`src/rtl/sound_arbiter_if.sv`:
```
// Buzzer arbiter bus: game/menu event pulses and mute in, buzzer drive and status out.
interface sound_arbiter_if;
   logic       enable;
   logic       req_point;
   logic       req_paddle;
   logic       req_wall;
   logic       req_menu;
   logic       buzzer;
   logic       busy;
   logic [2:0] playing_id;

   modport master (
      output enable, req_point, req_paddle, req_wall, req_menu,
      input  buzzer, busy, playing_id
   );

   modport slave (
      input  enable, req_point, req_paddle, req_wall, req_menu,
      output buzzer, busy, playing_id
   );
endinterface

```
`src/rtl/sound_arbiter.sv`:
```
// Fixed-priority buzzer arbiter (point > paddle > wall > menu); buzzer rises on the edge sampling a request.
// Requests are latched while busy and never stall the sender; repeats of the playing source are coalesced.
module sound_arbiter #(
   parameter int unsigned MS_DIV       = 12000,
   parameter int unsigned PADDLE_HALF  = 6000,
   parameter int unsigned WALL_HALF    = 12000,
   parameter int unsigned MENU_HALF    = 3000,
   parameter int unsigned POINT_HALF_A = 4000,
   parameter int unsigned POINT_HALF_B = 8000,
   parameter int unsigned BEEP_MS      = 40,
   parameter int unsigned POINT_MS     = 120,
   parameter int unsigned GAP_MS       = 20
) (
   input logic            clk,
   input logic            reset,
   sound_arbiter_if.slave bus
);
   typedef enum logic [1:0] {IDLE, TONE, GAP, TONE2} state_t;

   state_t      state;
   logic [3:0]  pending;
   logic [15:0] half_cnt;
   logic [15:0] half_rld;
   logic [15:0] pre_cnt;
   logic [7:0]  dur_cnt;
   logic        buzzer_q;
   logic        busy_q;
   logic [2:0]  id_q;

   logic [3:0]  req;
   logic [3:0]  cand;
   logic [3:0]  grant;
   logic [3:0]  play_mask;
   logic [2:0]  win_id;
   logic [15:0] win_half;
   logic [7:0]  win_ms;
   logic        ms_wrap;
   logic        phase_end;

   always_comb begin
      req      = {bus.req_menu, bus.req_wall, bus.req_paddle, bus.req_point};
      cand     = pending | req;
      grant    = 4'b0000;
      win_id   = 3'd0;
      win_half = 16'd0;
      win_ms   = 8'd0;
      if (cand[0]) begin
         grant    = 4'b0001;
         win_id   = 3'd1;
         win_half = 16'(POINT_HALF_A - 1);
         win_ms   = 8'(POINT_MS);
      end else if (cand[1]) begin
         grant    = 4'b0010;
         win_id   = 3'd2;
         win_half = 16'(PADDLE_HALF - 1);
         win_ms   = 8'(BEEP_MS);
      end else if (cand[2]) begin
         grant    = 4'b0100;
         win_id   = 3'd3;
         win_half = 16'(WALL_HALF - 1);
         win_ms   = 8'(BEEP_MS);
      end else if (cand[3]) begin
         grant    = 4'b1000;
         win_id   = 3'd4;
         win_half = 16'(MENU_HALF - 1);
         win_ms   = 8'(BEEP_MS);
      end
   end

   always_comb begin
      play_mask = 4'b0000;
      case (id_q)
         3'd1:    play_mask = 4'b0001;
         3'd2:    play_mask = 4'b0010;
         3'd3:    play_mask = 4'b0100;
         3'd4:    play_mask = 4'b1000;
         default: play_mask = 4'b0000;
      endcase
   end

   assign ms_wrap   = (pre_cnt == 16'(MS_DIV - 1));
   assign phase_end = ms_wrap && (dur_cnt == 8'd1);

   always_ff @(posedge clk) begin
      if (reset || !bus.enable) begin
         state    <= IDLE;
         pending  <= 4'b0000;
         half_cnt <= 16'd0;
         half_rld <= 16'd0;
         pre_cnt  <= 16'd0;
         dur_cnt  <= 8'd0;
         buzzer_q <= 1'b0;
         busy_q   <= 1'b0;
         id_q     <= 3'd0;
      end else begin
         case (state)
            IDLE: begin
               if (|cand) begin
                  pending  <= cand & ~grant;
                  half_cnt <= win_half;
                  half_rld <= win_half;
                  pre_cnt  <= 16'd0;
                  dur_cnt  <= win_ms;
                  buzzer_q <= 1'b1;
                  busy_q   <= 1'b1;
                  id_q     <= win_id;
                  state    <= TONE;
               end
            end
            default: begin
               pending <= pending | (req & ~play_mask);
               pre_cnt <= ms_wrap ? 16'd0 : pre_cnt + 16'd1;
               if (ms_wrap) begin
                  dur_cnt <= dur_cnt - 8'd1;
               end
               if (state != GAP) begin
                  if (half_cnt == 16'd0) begin
                     half_cnt <= half_rld;
                     buzzer_q <= ~buzzer_q;
                  end else begin
                     half_cnt <= half_cnt - 16'd1;
                  end
               end
               // Phase end overrides the tone toggle and counter updates above.
               if (phase_end) begin
                  pre_cnt <= 16'd0;
                  if (state == TONE && id_q == 3'd1) begin
                     state    <= GAP;
                     buzzer_q <= 1'b0;
                     dur_cnt  <= 8'(GAP_MS);
                  end else if (state == GAP) begin
                     state    <= TONE2;
                     buzzer_q <= 1'b1;
                     half_cnt <= 16'(POINT_HALF_B - 1);
                     half_rld <= 16'(POINT_HALF_B - 1);
                     dur_cnt  <= 8'(POINT_MS);
                  end else begin
                     state    <= IDLE;
                     buzzer_q <= 1'b0;
                     busy_q   <= 1'b0;
                     id_q     <= 3'd0;
                     half_cnt <= 16'd0;
                     half_rld <= 16'd0;
                     dur_cnt  <= 8'd0;
                  end
               end
            end
         endcase
      end
   end

   assign bus.buzzer     = buzzer_q;
   assign bus.busy       = busy_q;
   assign bus.playing_id = id_q;
endmodule
```
`src/flat_wrapper.sv`:
```
// flat-port wrapper written by rule: the top's interface ports become plain ports
module sound_arbiter_flat 
#(
   parameter int unsigned MS_DIV       = 12000,
   parameter int unsigned PADDLE_HALF  = 6000,
   parameter int unsigned WALL_HALF    = 12000,
   parameter int unsigned MENU_HALF    = 3000,
   parameter int unsigned POINT_HALF_A = 4000,
   parameter int unsigned POINT_HALF_B = 8000,
   parameter int unsigned BEEP_MS      = 40,
   parameter int unsigned POINT_MS     = 120,
   parameter int unsigned GAP_MS       = 20
)
  (clk, reset, bus_enable, bus_req_point, bus_req_paddle, bus_req_wall, bus_req_menu, bus_buzzer, bus_busy, bus_playing_id);
  sound_arbiter_if bus_i ();
  input logic clk;
  input logic reset;
  input wire logic [$bits(bus_i.enable)-1:0] bus_enable;
  input wire logic [$bits(bus_i.req_point)-1:0] bus_req_point;
  input wire logic [$bits(bus_i.req_paddle)-1:0] bus_req_paddle;
  input wire logic [$bits(bus_i.req_wall)-1:0] bus_req_wall;
  input wire logic [$bits(bus_i.req_menu)-1:0] bus_req_menu;
  output wire logic [$bits(bus_i.buzzer)-1:0] bus_buzzer;
  output wire logic [$bits(bus_i.busy)-1:0] bus_busy;
  output wire logic [$bits(bus_i.playing_id)-1:0] bus_playing_id;
  assign bus_i.enable = bus_enable;
  assign bus_i.req_point = bus_req_point;
  assign bus_i.req_paddle = bus_req_paddle;
  assign bus_i.req_wall = bus_req_wall;
  assign bus_i.req_menu = bus_req_menu;
  assign bus_buzzer = bus_i.buzzer;
  assign bus_busy = bus_i.busy;
  assign bus_playing_id = bus_i.playing_id;
  sound_arbiter #(.MS_DIV(MS_DIV), .PADDLE_HALF(PADDLE_HALF), .WALL_HALF(WALL_HALF), .MENU_HALF(MENU_HALF), .POINT_HALF_A(POINT_HALF_A), .POINT_HALF_B(POINT_HALF_B), .BEEP_MS(BEEP_MS), .POINT_MS(POINT_MS), .GAP_MS(GAP_MS)) u_core (.clk(clk), .reset(reset), .bus(bus_i));
endmodule
```
`config.mk`:
```
export PLATFORM = asap7
export DESIGN_NAME = sound_arbiter_flat
export DESIGN_NICKNAME = d
export VERILOG_FILES = /design/src/rtl/sound_arbiter_if.sv /design/src/rtl/sound_arbiter.sv /design/src/flat_wrapper.sv
export SDC_FILE = /design/constraint.sdc
export NUM_CORES = 1
export LEC_CHECK = 0
export ABC_AREA = 1
export BUFFER_PORTS_ARGS = -buffer_cell BUFx4_ASAP7_75t_R
export CORE_ASPECT_RATIO = 0.75
export CORE_MARGIN = 1
export CORE_UTILIZATION = 46
export CORNER = BC
export DETAILED_ROUTE_END_ITERATION = 10
export PLACE_DENSITY = 0.7
export RECOVER_POWER = 100
export SYNTH_ARGS = -nofsm -noshare
export SYNTH_HDL_FRONTEND = slang
export SYNTH_SLANG_ARGS = --single-unit
```
`constraint.sdc`:
```
# times in ps, capacitances in fF
create_clock -name clk -period 270 [get_ports clk]
set_input_delay 27 -clock clk [delete_from_list [all_inputs] [get_ports clk]]
set_output_delay 27 -clock clk [all_outputs]
set_load 1 [all_outputs]
```
`asap7_excerpts/config.mk`:
```
# From asap7/config.mk (excerpt)
# The design's config.mk overrides what is set with ?=.
export DONT_USE_CELLS          = *x1p*_ASAP7* *xp*_ASAP7*
export DONT_USE_CELLS          += SDF* ICG*
export IO_PLACER_H             ?= M4
export IO_PLACER_V             ?= M5
export MIN_ROUTING_LAYER       ?= M2
export MIN_CLK_ROUTING_LAYER   ?= M4
export MAX_ROUTING_LAYER       ?= M7
```
`asap7_excerpts/tech.lef`:
```
# From asap7/lef/asap7_tech_1x_201209.lef (excerpt)
LAYER M2
  TYPE ROUTING ;
  DIRECTION HORIZONTAL ;
  WIDTH 0.018 ;
  PITCH 0.045 0.036 ;
END M2
LAYER M3
  TYPE ROUTING ;
  DIRECTION VERTICAL ;
  PITCH 0.036 ;
  WIDTH 0.018 ;
END M3
LAYER M4
  TYPE ROUTING ;
  DIRECTION HORIZONTAL ;
  PITCH 0.048 ;
  WIDTH 0.024 ;
END M4
LAYER M5
  TYPE ROUTING ;
  DIRECTION VERTICAL ;
  PITCH 0.048 ;
  WIDTH 0.024 ;
END M5
LAYER M6
  TYPE ROUTING ;
  DIRECTION HORIZONTAL ;
  PITCH 0.064 ;
  WIDTH 0.032 ;
END M6
LAYER M7
  TYPE ROUTING ;
  DIRECTION VERTICAL ;
  PITCH 0.064 ;
  WIDTH 0.032 ;
  TYPE ROUTING ;
  DIRECTION VERTICAL ;
END M7
# From asap7/lef/asap7sc7p5t_28_R_1x_220121a.lef (excerpt)
SITE asap7sc7p5t
  CLASS CORE ;
  SIZE 0.054 BY 0.270 ;
END asap7sc7p5t
```
`asap7_excerpts/setRC.tcl`:
```
# From asap7/setRC.tcl (excerpt)
# Resistance in kohm and capacitance in fF, per um of wire. Final timing uses extracted values instead.
set_layer_rc -layer M2 -resistance 4.62311E-02 -capacitance 1.84542E-01
set_layer_rc -layer M3 -resistance 3.63251E-02 -capacitance 1.53955E-01
set_layer_rc -layer M4 -resistance 2.03083E-02 -capacitance 1.89434E-01
set_layer_rc -layer M5 -resistance 1.93005E-02 -capacitance 1.71593E-01
set_layer_rc -layer M6 -resistance 1.18619E-02 -capacitance 1.76146E-01
set_layer_rc -layer M7 -resistance 1.25311E-02 -capacitance 1.47030E-01
set_wire_rc -signal -resistance 3.23151E-02 -capacitance 1.73323E-01
set_wire_rc -clock -resistance 5.13971E-02 -capacitance 1.44549E-01
```
`asap7_excerpts/cells.lib`:
```
/* Excerpt of the cell library that the flow read, with its values unchanged. Cells: for some kinds
   of gate, the type with the most total area after synthesis (run 1). It also covers part of the
   worst setup path after synthesis (run 1). Delay tables are given for some arcs of that path, cut
   to the rows and columns near its slews and loads. Further tables are examples, with their first
   few index points only. Units and nominal conditions, the same in each file, are given once. Other
   cells, attributes and tables are omitted. */
/* asap7/lib/NLDM/asap7sc7p5t_AO_RVT_FF_nldm_211120.lib.gz */
library (asap7sc7p5t_AO_RVT_FF_nldm_211120) {
  delay_model : table_lookup;
  capacitive_load_unit (1,ff);
  leakage_power_unit : "1pW";
  time_unit : "1ps";
  voltage_unit : "1V";
  input_threshold_pct_fall : 50;
  input_threshold_pct_rise : 50;
  nom_temperature : 0;
  nom_voltage : 0.77;
  output_threshold_pct_fall : 50;
  output_threshold_pct_rise : 50;
  slew_lower_threshold_pct_fall : 10;
  slew_lower_threshold_pct_rise : 10;
  slew_upper_threshold_pct_fall : 90;
  slew_upper_threshold_pct_rise : 90;
  operating_conditions (PVT_0P77V_0C) {
    process : 1;
    temperature : 0;
    voltage : 0.77;
  }
  cell (AOI21x1_ASAP7_75t_R) {
    area : 0.11664;
    leakage_power () {
      value : 80.7926;
    }
    pin (Y) {
      direction : output;
      function : "(!A1 * !B) + (!A2 * !B)";
    }
    pin (A1) {
      direction : input;
      capacitance : 1.23979;
    }
    pin (A2) {
      direction : input;
      capacitance : 1.08977;
    }
    pin (B) {
      direction : input;
      capacitance : 1.24162;
    }
  }
}
/* asap7/lib/NLDM/asap7sc7p5t_INVBUF_RVT_FF_nldm_220122.lib.gz */
library (asap7sc7p5t_INVBUF_RVT_FF_nldm_211120) {
  lu_table_template (delay_template_7x7_x1) {
    variable_1 : input_net_transition;
    variable_2 : total_output_net_capacitance;
  }
  cell (BUFx3_ASAP7_75t_R) {
    area : 0.08748;
    pin (Y) {
      direction : output;
      function : "A";
      timing () {
        related_pin : "A";
        timing_sense : positive_unate;
        timing_type : combinational;
        cell_fall (delay_template_7x7_x1) {
          index_1 ("5, 10");
          index_2 ("5.76, 11.52");
          values ( \
            "16.5021, 21.2998", \
            "18.1104, 22.91" \
          );
        }
      }
    }
    pin (A) {
      direction : input;
      capacitance : 0.693513;
    }
  }
  cell (INVx2_ASAP7_75t_R) {
    area : 0.05832;
    pin (Y) {
      direction : output;
      function : "!A";
      timing () {
        related_pin : "A";
        timing_sense : negative_unate;
        timing_type : combinational;
        cell_fall (delay_template_7x7_x1) {
          index_1 ("10, 20, 40");
          index_2 ("1.44, 2.88");
          values ( \
            "5.5889, 7.70026", \
            "7.02784, 9.84565", \
            "8.81972, 12.6278" \
          );
        }
      }
    }
    pin (A) {
      direction : input;
      capacitance : 1.32045;
    }
  }
}
/* asap7/lib/NLDM/asap7sc7p5t_OA_RVT_FF_nldm_211120.lib.gz */
library (asap7sc7p5t_OA_RVT_FF_nldm_211120) {
  cell (OAI21x1_ASAP7_75t_R) {
    area : 0.11664;
    leakage_power () {
      value : 91.5746;
    }
    pin (Y) {
      direction : output;
      function : "(!A1 * !A2) + (!B)";
    }
    pin (A1) {
      direction : input;
      capacitance : 1.23921;
    }
    pin (A2) {
      direction : input;
      capacitance : 1.07892;
    }
    pin (B) {
      direction : input;
      capacitance : 1.37889;
    }
  }
}
/* asap7/lib/NLDM/asap7sc7p5t_SIMPLE_RVT_FF_nldm_211120.lib.gz */
library (asap7sc7p5t_SIMPLE_RVT_FF_nldm_250407) {
  lu_table_template (delay_template_7x7) {
    variable_1 : input_net_transition;
    variable_2 : total_output_net_capacitance;
  }
  cell (AND2x2_ASAP7_75t_R) {
    area : 0.08748;
    pin (Y) {
      direction : output;
      function : "(A * B)";
      timing () {
        related_pin : "B";
        timing_sense : positive_unate;
        timing_type : combinational;
        cell_rise (delay_template_7x7) {
          index_1 ("10, 20, 40");
          index_2 ("1.44, 2.88");
          values ( \
            "16.0074, 18.5079", \
            "18.674, 21.1732", \
            "22.2, 24.7497" \
          );
        }
      }
    }
    pin (A) {
      direction : input;
      capacitance : 0.565527;
    }
    pin (B) {
      direction : input;
      capacitance : 0.577011;
    }
  }
  cell (NAND2x1_ASAP7_75t_R) {
    area : 0.08748;
    cell_leakage_power : 73.0228;
    leakage_power () {
      value : 73.0228;
    }
    pin (Y) {
      direction : output;
      function : "(!A) + (!B)";
    }
    pin (A) {
      direction : input;
      capacitance : 1.07898;
    }
    pin (B) {
      direction : input;
      capacitance : 1.08055;
    }
  }
  cell (NAND2x2_ASAP7_75t_R) {
    area : 0.1458;
    pin (Y) {
      direction : output;
      function : "(!A) + (!B)";
      timing () {
        related_pin : "B";
        timing_sense : negative_unate;
        timing_type : combinational;
        cell_rise (delay_template_7x7) {
          index_1 ("10, 20");
          index_2 ("2.88, 5.76");
          values ( \
            "10.0419, 14.0515", \
            "12.9648, 17.418" \
          );
        }
      }
    }
    pin (A) {
      direction : input;
      capacitance : 2.09909;
    }
    pin (B) {
      direction : input;
      capacitance : 2.22176;
    }
  }
  cell (NOR2x2_ASAP7_75t_R) {
    area : 0.1458;
    pin (Y) {
      direction : output;
      function : "(!A * !B)";
      timing () {
        related_pin : "A";
        timing_sense : negative_unate;
        timing_type : combinational;
        cell_fall (delay_template_7x7) {
          index_1 ("10, 20, 40, 80");
          index_2 ("1.44, 2.88, 5.76");
          values ( \
            "8.44666, 10.2645, 13.7471", \
            "10.7156, 13.02, 16.8879", \
            "13.7775, 16.8085, 21.8272", \
            "17.9366, 21.8517, 28.4557" \
          );
        }
      }
    }
    pin (A) {
      direction : input;
      capacitance : 2.10831;
    }
    pin (B) {
      direction : input;
      capacitance : 2.22658;
    }
  }
}
/* asap7/lib/NLDM/asap7sc7p5t_SEQ_RVT_FF_nldm_220123.lib */
library (asap7sc7p5t_SEQ_RVT_FF_nldm_220123) {
  lu_table_template (delay_template_7x7) {
    variable_1 : input_net_transition;
    variable_2 : total_output_net_capacitance;
  }
  power_lut_template (passive_power_template_7x1) {
    variable_1 : input_transition_time;
  }
  cell (DFFHQNx1_ASAP7_75t_R) {
    area : 0.2916;
    leakage_power () {
      value : 150.698;
    }
    pin (QN) {
      direction : output;
      function : "IQN";
      timing () {
        related_pin : "CLK";
        timing_sense : non_unate;
        timing_type : rising_edge;
        cell_rise (delay_template_7x7) {
          index_1 ("5, 10, 20");
          index_2 ("1.44, 2.88, 5.76");
          values ( \
            "37.0862, 42.5329, 51.6495", \
            "38.6193, 44.0722, 53.2093", \
            "41.225, 46.6707, 55.7888" \
          );
        }
      }
    }
    pin (CLK) {
      direction : input;
      capacitance : 0.52201;
      internal_power () {
        when : "(!D * !QN)";
        fall_power (passive_power_template_7x1) {
          index_1 ("5, 10, 20");
          values ( \
            "0.729938, 0.724046, 0.718802" \
          );
        }
      }
    }
    pin (D) {
      direction : input;
      capacitance : 0.62135;
    }
    ff (IQN,IQNN) {
      clocked_on : "CLK";
      next_state : "!D";
    }
  }
}
```
* Cells and area after synthesis (run 1), for the excerpt's cell types
** Instances and area
- DFFHQNx1 :: number 60, area of all instances 17.496 um^2
- AOI21x1 :: number 55, area of all instances 6.415 um^2
- OAI21x1 :: number 48, area of all instances 5.599 um^2
- NAND2x1 :: number 61, area of all instances 5.336 um^2
- NAND2x2 :: number 16, area of all instances 2.333 um^2
- NOR2x2 :: number 13, area of all instances 1.895 um^2
- AND2x2 :: number 12, area of all instances 1.050 um^2
- INVx2 :: number 10, area of all instances 0.583 um^2
- BUFx3 :: number 6, area of all instances 0.525 um^2
- types not in the excerpt (30) :: number 277, area of all instances 24.699 um^2
- total :: number 558, area of all instances 65.931 um^2

* Worst setup path after synthesis (run 1), arc by arc
OpenSTA, ideal clock, no wires.
** Launch
- Path kind :: reg2reg
- Clock arrival at the launching flip-flop :: 0.0 ps
** Arcs
- DFFHQNx1 :: arc CLK -> QN, edge in and out rise -> rise, slew at the input 0.0 ps, load capacitance 4.77 fF, cell delay 47.0 ps
- NOR2x2 :: arc A -> Y, edge in and out rise -> fall, slew at the input 36.4 ps, load capacitance 4.40 fF, cell delay 18.7 ps
- NAND2x2 :: arc A -> Y, edge in and out fall -> rise, slew at the input 21.5 ps, load capacitance 7.32 fF, cell delay 21.3 ps
- NOR2x2 :: arc B -> Y, edge in and out rise -> fall, slew at the input 29.1 ps, load capacitance 2.91 fF, cell delay 13.0 ps
- NAND2x2 :: arc B -> Y, edge in and out fall -> rise, slew at the input 18.1 ps, load capacitance 4.35 fF, cell delay 14.6 ps
- INVx2 :: arc A -> Y, edge in and out rise -> fall, slew at the input 19.5 ps, load capacitance 2.37 fF, cell delay 8.7 ps
- AND3x1 :: arc A -> Y, edge in and out fall -> fall, slew at the input 10.5 ps, load capacitance 0.69 fF, cell delay 11.9 ps
- BUFx3 :: arc A -> Y, edge in and out fall -> fall, slew at the input 6.7 ps, load capacitance 8.31 fF, cell delay 19.2 ps
- NAND3x2 :: arc A -> Y, edge in and out fall -> rise, slew at the input 16.8 ps, load capacitance 3.49 fF, cell delay 14.1 ps
- INVx2 :: arc A -> Y, edge in and out rise -> fall, slew at the input 25.9 ps, load capacitance 1.08 fF, cell delay 6.8 ps
- NAND2x1 :: arc B -> Y, edge in and out fall -> rise, slew at the input 8.2 ps, load capacitance 1.65 fF, cell delay 9.9 ps
- AND2x2 :: arc B -> Y, edge in and out rise -> rise, slew at the input 16.9 ps, load capacitance 0.62 fF, cell delay 16.4 ps
** At the end point
- Data arrival time :: 201.7 ps
- Required time :: 255.0 ps
- Slack :: 53.3 ps

==> results of run 1 <==
## kinds of logic (layout without fill, tap and decap cells)
logic type                count (synthesis)  count (layout)  share of synthesized area, %
buffers and inverters                   102             123                          8.78
DFF                                      60              60                          26.5
and+or+nand+nor                         220             220                          34.4
xor gates and xnor gates                  7               7                          1.70
AOI/OAI and AO/OA                       169             169                          28.6
## how the worst min path moves through the flow
stage | startpoint | endpoint | slack, ps
6_report | reset | u_core.pre_cnt[11] | 12
5_1_grt | reset | u_core.pre_cnt[11] | 10
4_1_cts | reset | u_core.pre_cnt[11] | 11
3_5_place_dp | u_core.pre_cnt[11] | u_core.pre_cnt[11] | 38
3_3_place_gp | u_core.pre_cnt[11] | u_core.pre_cnt[11] | 37
2_1_floorplan | u_core.pre_cnt[11] | u_core.pre_cnt[11] | 37
## registers in the layout, summed over array words and instances, names as in the netlist
register	count
u_core.pending	4
u_core.dur_cnt	8
u_core.bus.busy	1
u_core.bus.buzzer	1
u_core.half_rld	9
u_core.bus.playing_id	3
u_core.half_cnt	16
u_core.pre_cnt	16
u_core.state	2
## area by class of cell
cell class,instances,share of cell area (%)
well taps,76,3.13
inverters,81,5.38
flip-flops and latches,60,24.7
clock buffers,12,2.87
repair buffers,26,3.44
clock inverters,4,0.557
multi-input cells,396,59.9
## power breakdown
part	leakage (nW)	switching (W)	total, W	internal [W]
registers	9.81	0.0000171	0.000371	0.000354
logic	32.5	0.000171	0.000274	0.000103
clock network	2.14	0.000153	0.000367	0.000214
total	44.4	0.000341	0.00101	0.000670
## worst register-to-register path, stage by stage, from the launching register on
cell and delay [ps]:
DFFHQNx1 43, AND2x2 42, INVx1 29, BUFx3 32
NAND2x2 23, NAND2x2 24, NOR2x2 26, NAND2x1 11
AOI21x1 10
## metal layers
| metal | global-route usage [%] | vias up | wire length [um] |
|---|---|---|---|
| M2 | 22.8 | 2585 | 586 |
| M6 | 0 | 0 | 0 |
| M7 | 0 | - | 0 |
| M3 | 16.0 | 261 | 595 |
| M1 | - | 1870 | - |
| M4 | 2.92 | 19 | 133 |
| M5 | 1.46 | 0 | 13 |
## metrics by stage
step	area, sq um	power (W)	hold WS, ps	util (%)
floorplan	65.9	0.000627	36.5	-
global placement	68.6	0.000655	37.5	48.6
detailed placement	68.6	0.000657	38.3	48.6
CTS	71.0	0.00101	10.8	50.3
global route	70.7	0.00104	9.74	50.1
finish	70.7	0.00101	11.5	50.1
## layout by cell type, fill, tap and decap left out, types with 8 or more instances in the layout
cell and instances:
AND2x2 13, AND3x1 39, AO21x1 33, AOI21x1 55, BUFx3 15, BUFx4 20, DFFHQNx1 60, INVx1 69
INVx2 8, NAND2x1 65, NAND2x2 12, NAND3x1 9, NOR2x1 49, NOR2x2 13, OA21x2 18, OAI21x1 48
==> summary.txt, run 1 <==
Global route
  • Largest net degree at the start of global routing: 23
  • Total GRT Usage: 8.85%
  • Overflow after GRT: 0
  • Vias in the first global route: 4319
  • First-pass GRT wire length: 2180 um

Drt
  • Via count: 4735
  • Drt total wl: 1330 um
  • DR WL/cell: 2.03 um
  • Violation count after the first detailed-route iteration: 154
  • Final ANT Viol Nets: 0
  • First-pass iteration count of the detailed router: 4
  • Vias per inst: 7.23
  • DRC: 0

Clock tree
  • Clock Sinks: 60
  • Cts repair resizes: 0
  • Worst-path clk slew: 18 ps
  • CTS buffer count: 9
  • H-Tree Level Count: 3
  • Longest Clk Path Bufs: 2
  • Clock root buffer: BUFx4
  • TritonCTS clock tree: done
  • Clk Latency, worst-skew pair: 49 ps
  • Cts hold-fix bufs: 0
  • Setup Buffers After CTS: 0

Placement
  • Routability Congestion: 0.572
  • Detailed Place HPWL: 1010 um
  • Dpl ws: 31.1 ps
  • Port Buffers: 11
  • Post-Place Cells: 639

Logic synthesis
  • Fraction of registers with async set/reset: 0%
  • Top_reg_cell synth: DFFHQNx1
  • Synth top cells by count: INVx1, NAND2x1, DFFHQNx1
  • Most numerous cell in the Yosys netlist: INVx1
  • Area contributors post-synth: DFFHQNx1, AOI21x1, OAI21x1
  • Cell taking the most area after synthesis: DFFHQNx1
  • Yosys reg bits: 60
  • Syn. warnings: 1
  • Share of the yosys chip area belonging to registers: 26.5%
  • Post-Syn Nets: 565
  • Top-area cell type share of the netlist area: 26.5%
  • Syn Area/Cell: 0.118 sq um
  • Synthesized cell area: 65.9 sq um
  • Gate Count Post-Synth: 558
  • Cell variety after synth: 39

Floorplanning
  • Die footprint: 196 sq um
  • Die Wd: 15.8 um
  • Site row count: 38
  • Core ar.: 141 sq um
  • Die height: 12.4 um
  • I/O pin cnt: 12
  • Initial Util: 46.7%

Critical path
  • Largest delay share family, worst path: simple AND/OR/NAND/NOR gates
  • Critical Path End Type: flip-flop
  • Setup crit end: u_core.half_rld[11]
  • Worst setup path startpoint: u_core.state[0]
  • Crit path max-delay cell type: DFFHQNx1
  • Reg2reg end: u_core.half_rld[11]
  • Stages on worst setup path: 8
  • Max incr delay on CP: 43 ps
  • Worst Path Arrival: 287 ps
  • Worst path cell trace: AND2x2 -> INVx1 -> BUFx3 -> NAND2x2 -> NAND2x2 -> NOR2x2 -> NAND2x1 -> AOI21x1
  • FF-to-FF path depth: 8
  • Setup CP Type: flip-flop to flip-flop
  • WP data required: 307 ps
  • Crit Path Max Fanout: 17
  • R2r startpoint: u_core.state[0]
  • Most used cell, CP: NAND2x2
  • Startpoint type of the worst setup path: flip-flop
  • Buffers and inverters on the worst path: 2
  • Reg2Reg Setup Slack: 20 ps

Timing
  • Crit path time final: 250 ps
  • Max-slew violations: 0
  • Fmax: 4000 MHz
  • RSZ-0062 raised after global routing: no
  • Tightest Pin Transition: 90.0 ps
  • Fin worst setup slack: 20.0 ps
  • Relative slew margins: 71.9%
  • Final hold violations: 0
  • Setup TNS: 0 ps
  • Crit share post-route: 92.6%
  • Final Setup Violations: 0
  • Worst clock skew: 3.55 ps

Hold path
  • Hold path depth: 4
  • Worst Hold Class: input pin to flip-flop

Final layout
  • Register area: 17.5 sq um
  • Layout area overhead: 7.28%
  • NumNets Final: 581
  • Number of non-filler instances in the completed layout: 655
  • Share of cells above drive strength 1: 21.9%
  • Multi-input gate area: 42.4 sq um
  • Antenna cells: 0
  • Fill count: 737

Run status
  • Status: completed

Pwr
  • PD cells: 14300 nW/um^2
  • Peak supply drop: 3990 uV
  • Lkg Pwr: 44.4 nW

Job
  • Max Cap Viol: 0
(Power assumes the default switching activity.)
==> run 2: changes to the inputs <==
--- a/config.mk
+++ b/config.mk
@@ -12,7 +12,7 @@
 export CORE_UTILIZATION = 46
 export CORNER = BC
 export DETAILED_ROUTE_END_ITERATION = 10
-export PLACE_DENSITY = 0.7
+export PLACE_DENSITY = 0.72
 export RECOVER_POWER = 100
 export SYNTH_ARGS = -nofsm -noshare
 export SYNTH_HDL_FRONTEND = slang
==> constraint.sdc (replaced) <==
# times in ps, capacitances in fF
create_clock -name clk -period 220 [get_ports clk]
set_input_delay 22 -clock clk [delete_from_list [all_inputs] [get_ports clk]]
set_output_delay 22 -clock clk [all_outputs]
set_load 1 [all_outputs]
==> summary.txt, run 2 (synthesis gave the netlist of run 1 again) <==
Timing
  • Fmax: 4670 MHz (+17%)
  • Setup TNS: 0 ps (unchanged)
  • Final Setup Violations: 0 (unchanged)
  • Crit path time final: 214 ps (-35.8 ps)
  • Relative slew margins: 78.5% (+6.6 points)
  • Crit share post-route: 97.4% (+4.8 points)
  • Max-slew violations: 0 (unchanged)
  • Fin worst setup slack: 5.82 ps (-14.2 ps)
  • Worst clock skew: 3.27 ps (-0.283 ps)
  • Final hold violations: 0 (unchanged)
  • Tightest Pin Transition: 68.9 ps (-21.1 ps)
  • RSZ-0062 raised after global routing: no

Floorplanning
  • Die height: 12.4 um (unchanged)
  • Initial Util: 46.7% (unchanged)
  • Site row count: 38 (unchanged)
  • Die Wd: 15.8 um (unchanged)
  • Die footprint: 196 sq um (unchanged)
  • Core ar.: 141 sq um (unchanged)
  • I/O pin cnt: 12 (unchanged)

Placement
  • Detailed Place HPWL: 1140 um (+13%)
  • Port Buffers: 11 (unchanged)
  • Dpl ws: 2.62 ps (-28.5 ps)
  • Routability Congestion: 0.608 (+6.3%)
  • Placed instance area: 72.6 sq um (+5.7%)

Final layout
  • Commonest non-fill, non-tap cell in the layout: INVx1
  • Leading registers by flop count: u_core.half_cnt x16, u_core.pre_cnt x16, u_core.half_rld x9
  • Fill count: 725 (-1.6%)
  • Multi-input gate area: 42.5 sq um (+0.28%)
  • Share of cells above drive strength 1: 29.0% (+7.1 points)
  • Layout area overhead: 14.6%
  • Antenna cells: 0 (unchanged)
  • Commonest non-fill, non-tap cells in the layout: INVx1, NAND2x1, BUFx3, DFFHQNx1, AOI21x1
  • NumNets Final: 632 (+8.8%)
  • Register area: 17.5 sq um (unchanged)
  • Design Area, Final: 75.5 sq um (+6.8%)

Clock tree
  • Worst-path clk slew: 16 ps (-2 ps)
  • Longest Clk Path Bufs: 2 (unchanged)
  • TritonCTS clock tree: done
  • Clock Sinks: 60 (unchanged)
  • Cts hold-fix bufs: 0 (unchanged)
  • Clk Latency, worst-skew pair: 47 ps (-2 ps)
  • Clock root buffer: BUFx4
  • CTS buffer count: 9 (unchanged)
  • H-Tree Level Count: 3 (unchanged)

Global route
  • First-pass GRT wire length: 2270 um (+4.4%)
  • Largest net degree at the start of global routing: 26 (+13%)
  • Vias in the first global route: 4484 (+3.8%)
  • Overflow after GRT: 0 (unchanged)
  • Total GRT Usage: 9.28% (+0.43 points)

Pwr
  • Psw: 0.000401 W (+18%)
  • Switching share of total power: 31.2% (-2.6 points)
  • Clk network pwr share: 35.9% (-0.4 points)
  • Seq pwr share: 34.8% (-1.8 points)
  • Lkg Pwr: 50.6 nW (+14%)
  • Gate power share: 29.3% (+2.2 points)
  • Peak supply drop: 5170 uV (+30%)
  • Int Pwr: 0.000885 W (+32%)
  • PD cells: 17000 nW/um^2 (+19%)

Drt
  • WL M4: 154 um (+16%)
  • Vias per inst: 7.09 (-1.9%)
  • Via count: 5005 (+5.7%)
  • DR WL/cell: 2.05 um (+1.1%)
  • Drt total wl: 1450 um (+9.0%)
  • Violation count after the first detailed-route iteration: 113 (-27%)
  • First-pass iteration count of the detailed router: 4 (unchanged)
  • DRC: 0 (unchanged)
  • DR WL M3: 638 um (+7.2%)
  • M2 wire length: 637 um (+8.7%)
  • Top Layer Used: M5
  • Final ANT Viol Nets: 0 (unchanged)

Hold path
  • Worst Hold Class: input pin to flip-flop

Critical path
  • Setup CP Type: flip-flop to flip-flop
  • Critical Path End Type: flip-flop
  • Crit Path Max Fanout: 10 (-7)
  • Startpoint type of the worst setup path: flip-flop
  • WP data required: 256 ps (-52 ps)
  • Worst Path Arrival: 250 ps (-38 ps)

Run status
  • Status: completed

Job
  • Max Cap Viol: 0 (unchanged)
## run 2: power groups by stage
stage / Sequential (W) / Combinational [W] / Clock [W]
finish: 0.000448 / 0.000377 / 0.000461
CTS: 0.000448 / 0.000371 / 0.000465
floorplan: 0.000465 / 0.000304 / 0
detailed placement: 0.000462 / 0.000369 / 0
global route: 0.000448 / 0.000391 / 0.000478
global placement: 0.000462 / 0.000367 / 0
## run 2: critical path, cell delays in order (launching register included)
cell	delay (ps)
DFFHQNx1	43
AND2x2	30
AND2x4	20
AND3x4	20
NAND2x2	17
NAND2x2	24
INVx3	14
AO21x1	20
AOI21x1	9
## run 2: worst paths after layout
check        cells after the start  slack, ps            endpoint         startpoint
min                              4          9  u_core.pre_cnt[11]              reset
max                              8          6   u_core.dur_cnt[3]    u_core.state[0]
min reg2reg                      1         45   u_core.pre_cnt[5]  u_core.pre_cnt[5]
max reg2reg                      8          6   u_core.dur_cnt[3]    u_core.state[0]
## run 2: per-layer routing
layer	vias up	GRT usage, %
M1	1973	-
M2	2736	24.9
M3	275	16.4
M4	21	2.11
M5	0	1.89
M6	0	0
M7	-	0
## run 2: what timing repair did
| action | in CTS | in global routing |
|---|---|---|
| setup endpoints to repair | 0 | 9 |
| setup buffers | 0 | 8 |
| resized for setup | 0 | 1 |
## run 2: cell type report
class,instances,area share [%]
multi-input combinational,396,56.2
sequential,60,23.2
timing repair buffer,77,9.30
inverter,81,5.04
clock buffer,16,3.34
tap,76,2.93
## run 2: through the flow
step	hold WS, ps	cells	utilization [%]	total power, W
final	8.89	706	53.5	0.00129
after global routing	7.53	706	53.5	0.00132
after CTS	7.77	698	53.1	0.00128
after detailed placement	39.6	682	51.4	0.000831
after global placement	37.4	682	51.4	0.000829
after floorplan	36.5	558	-	0.000770
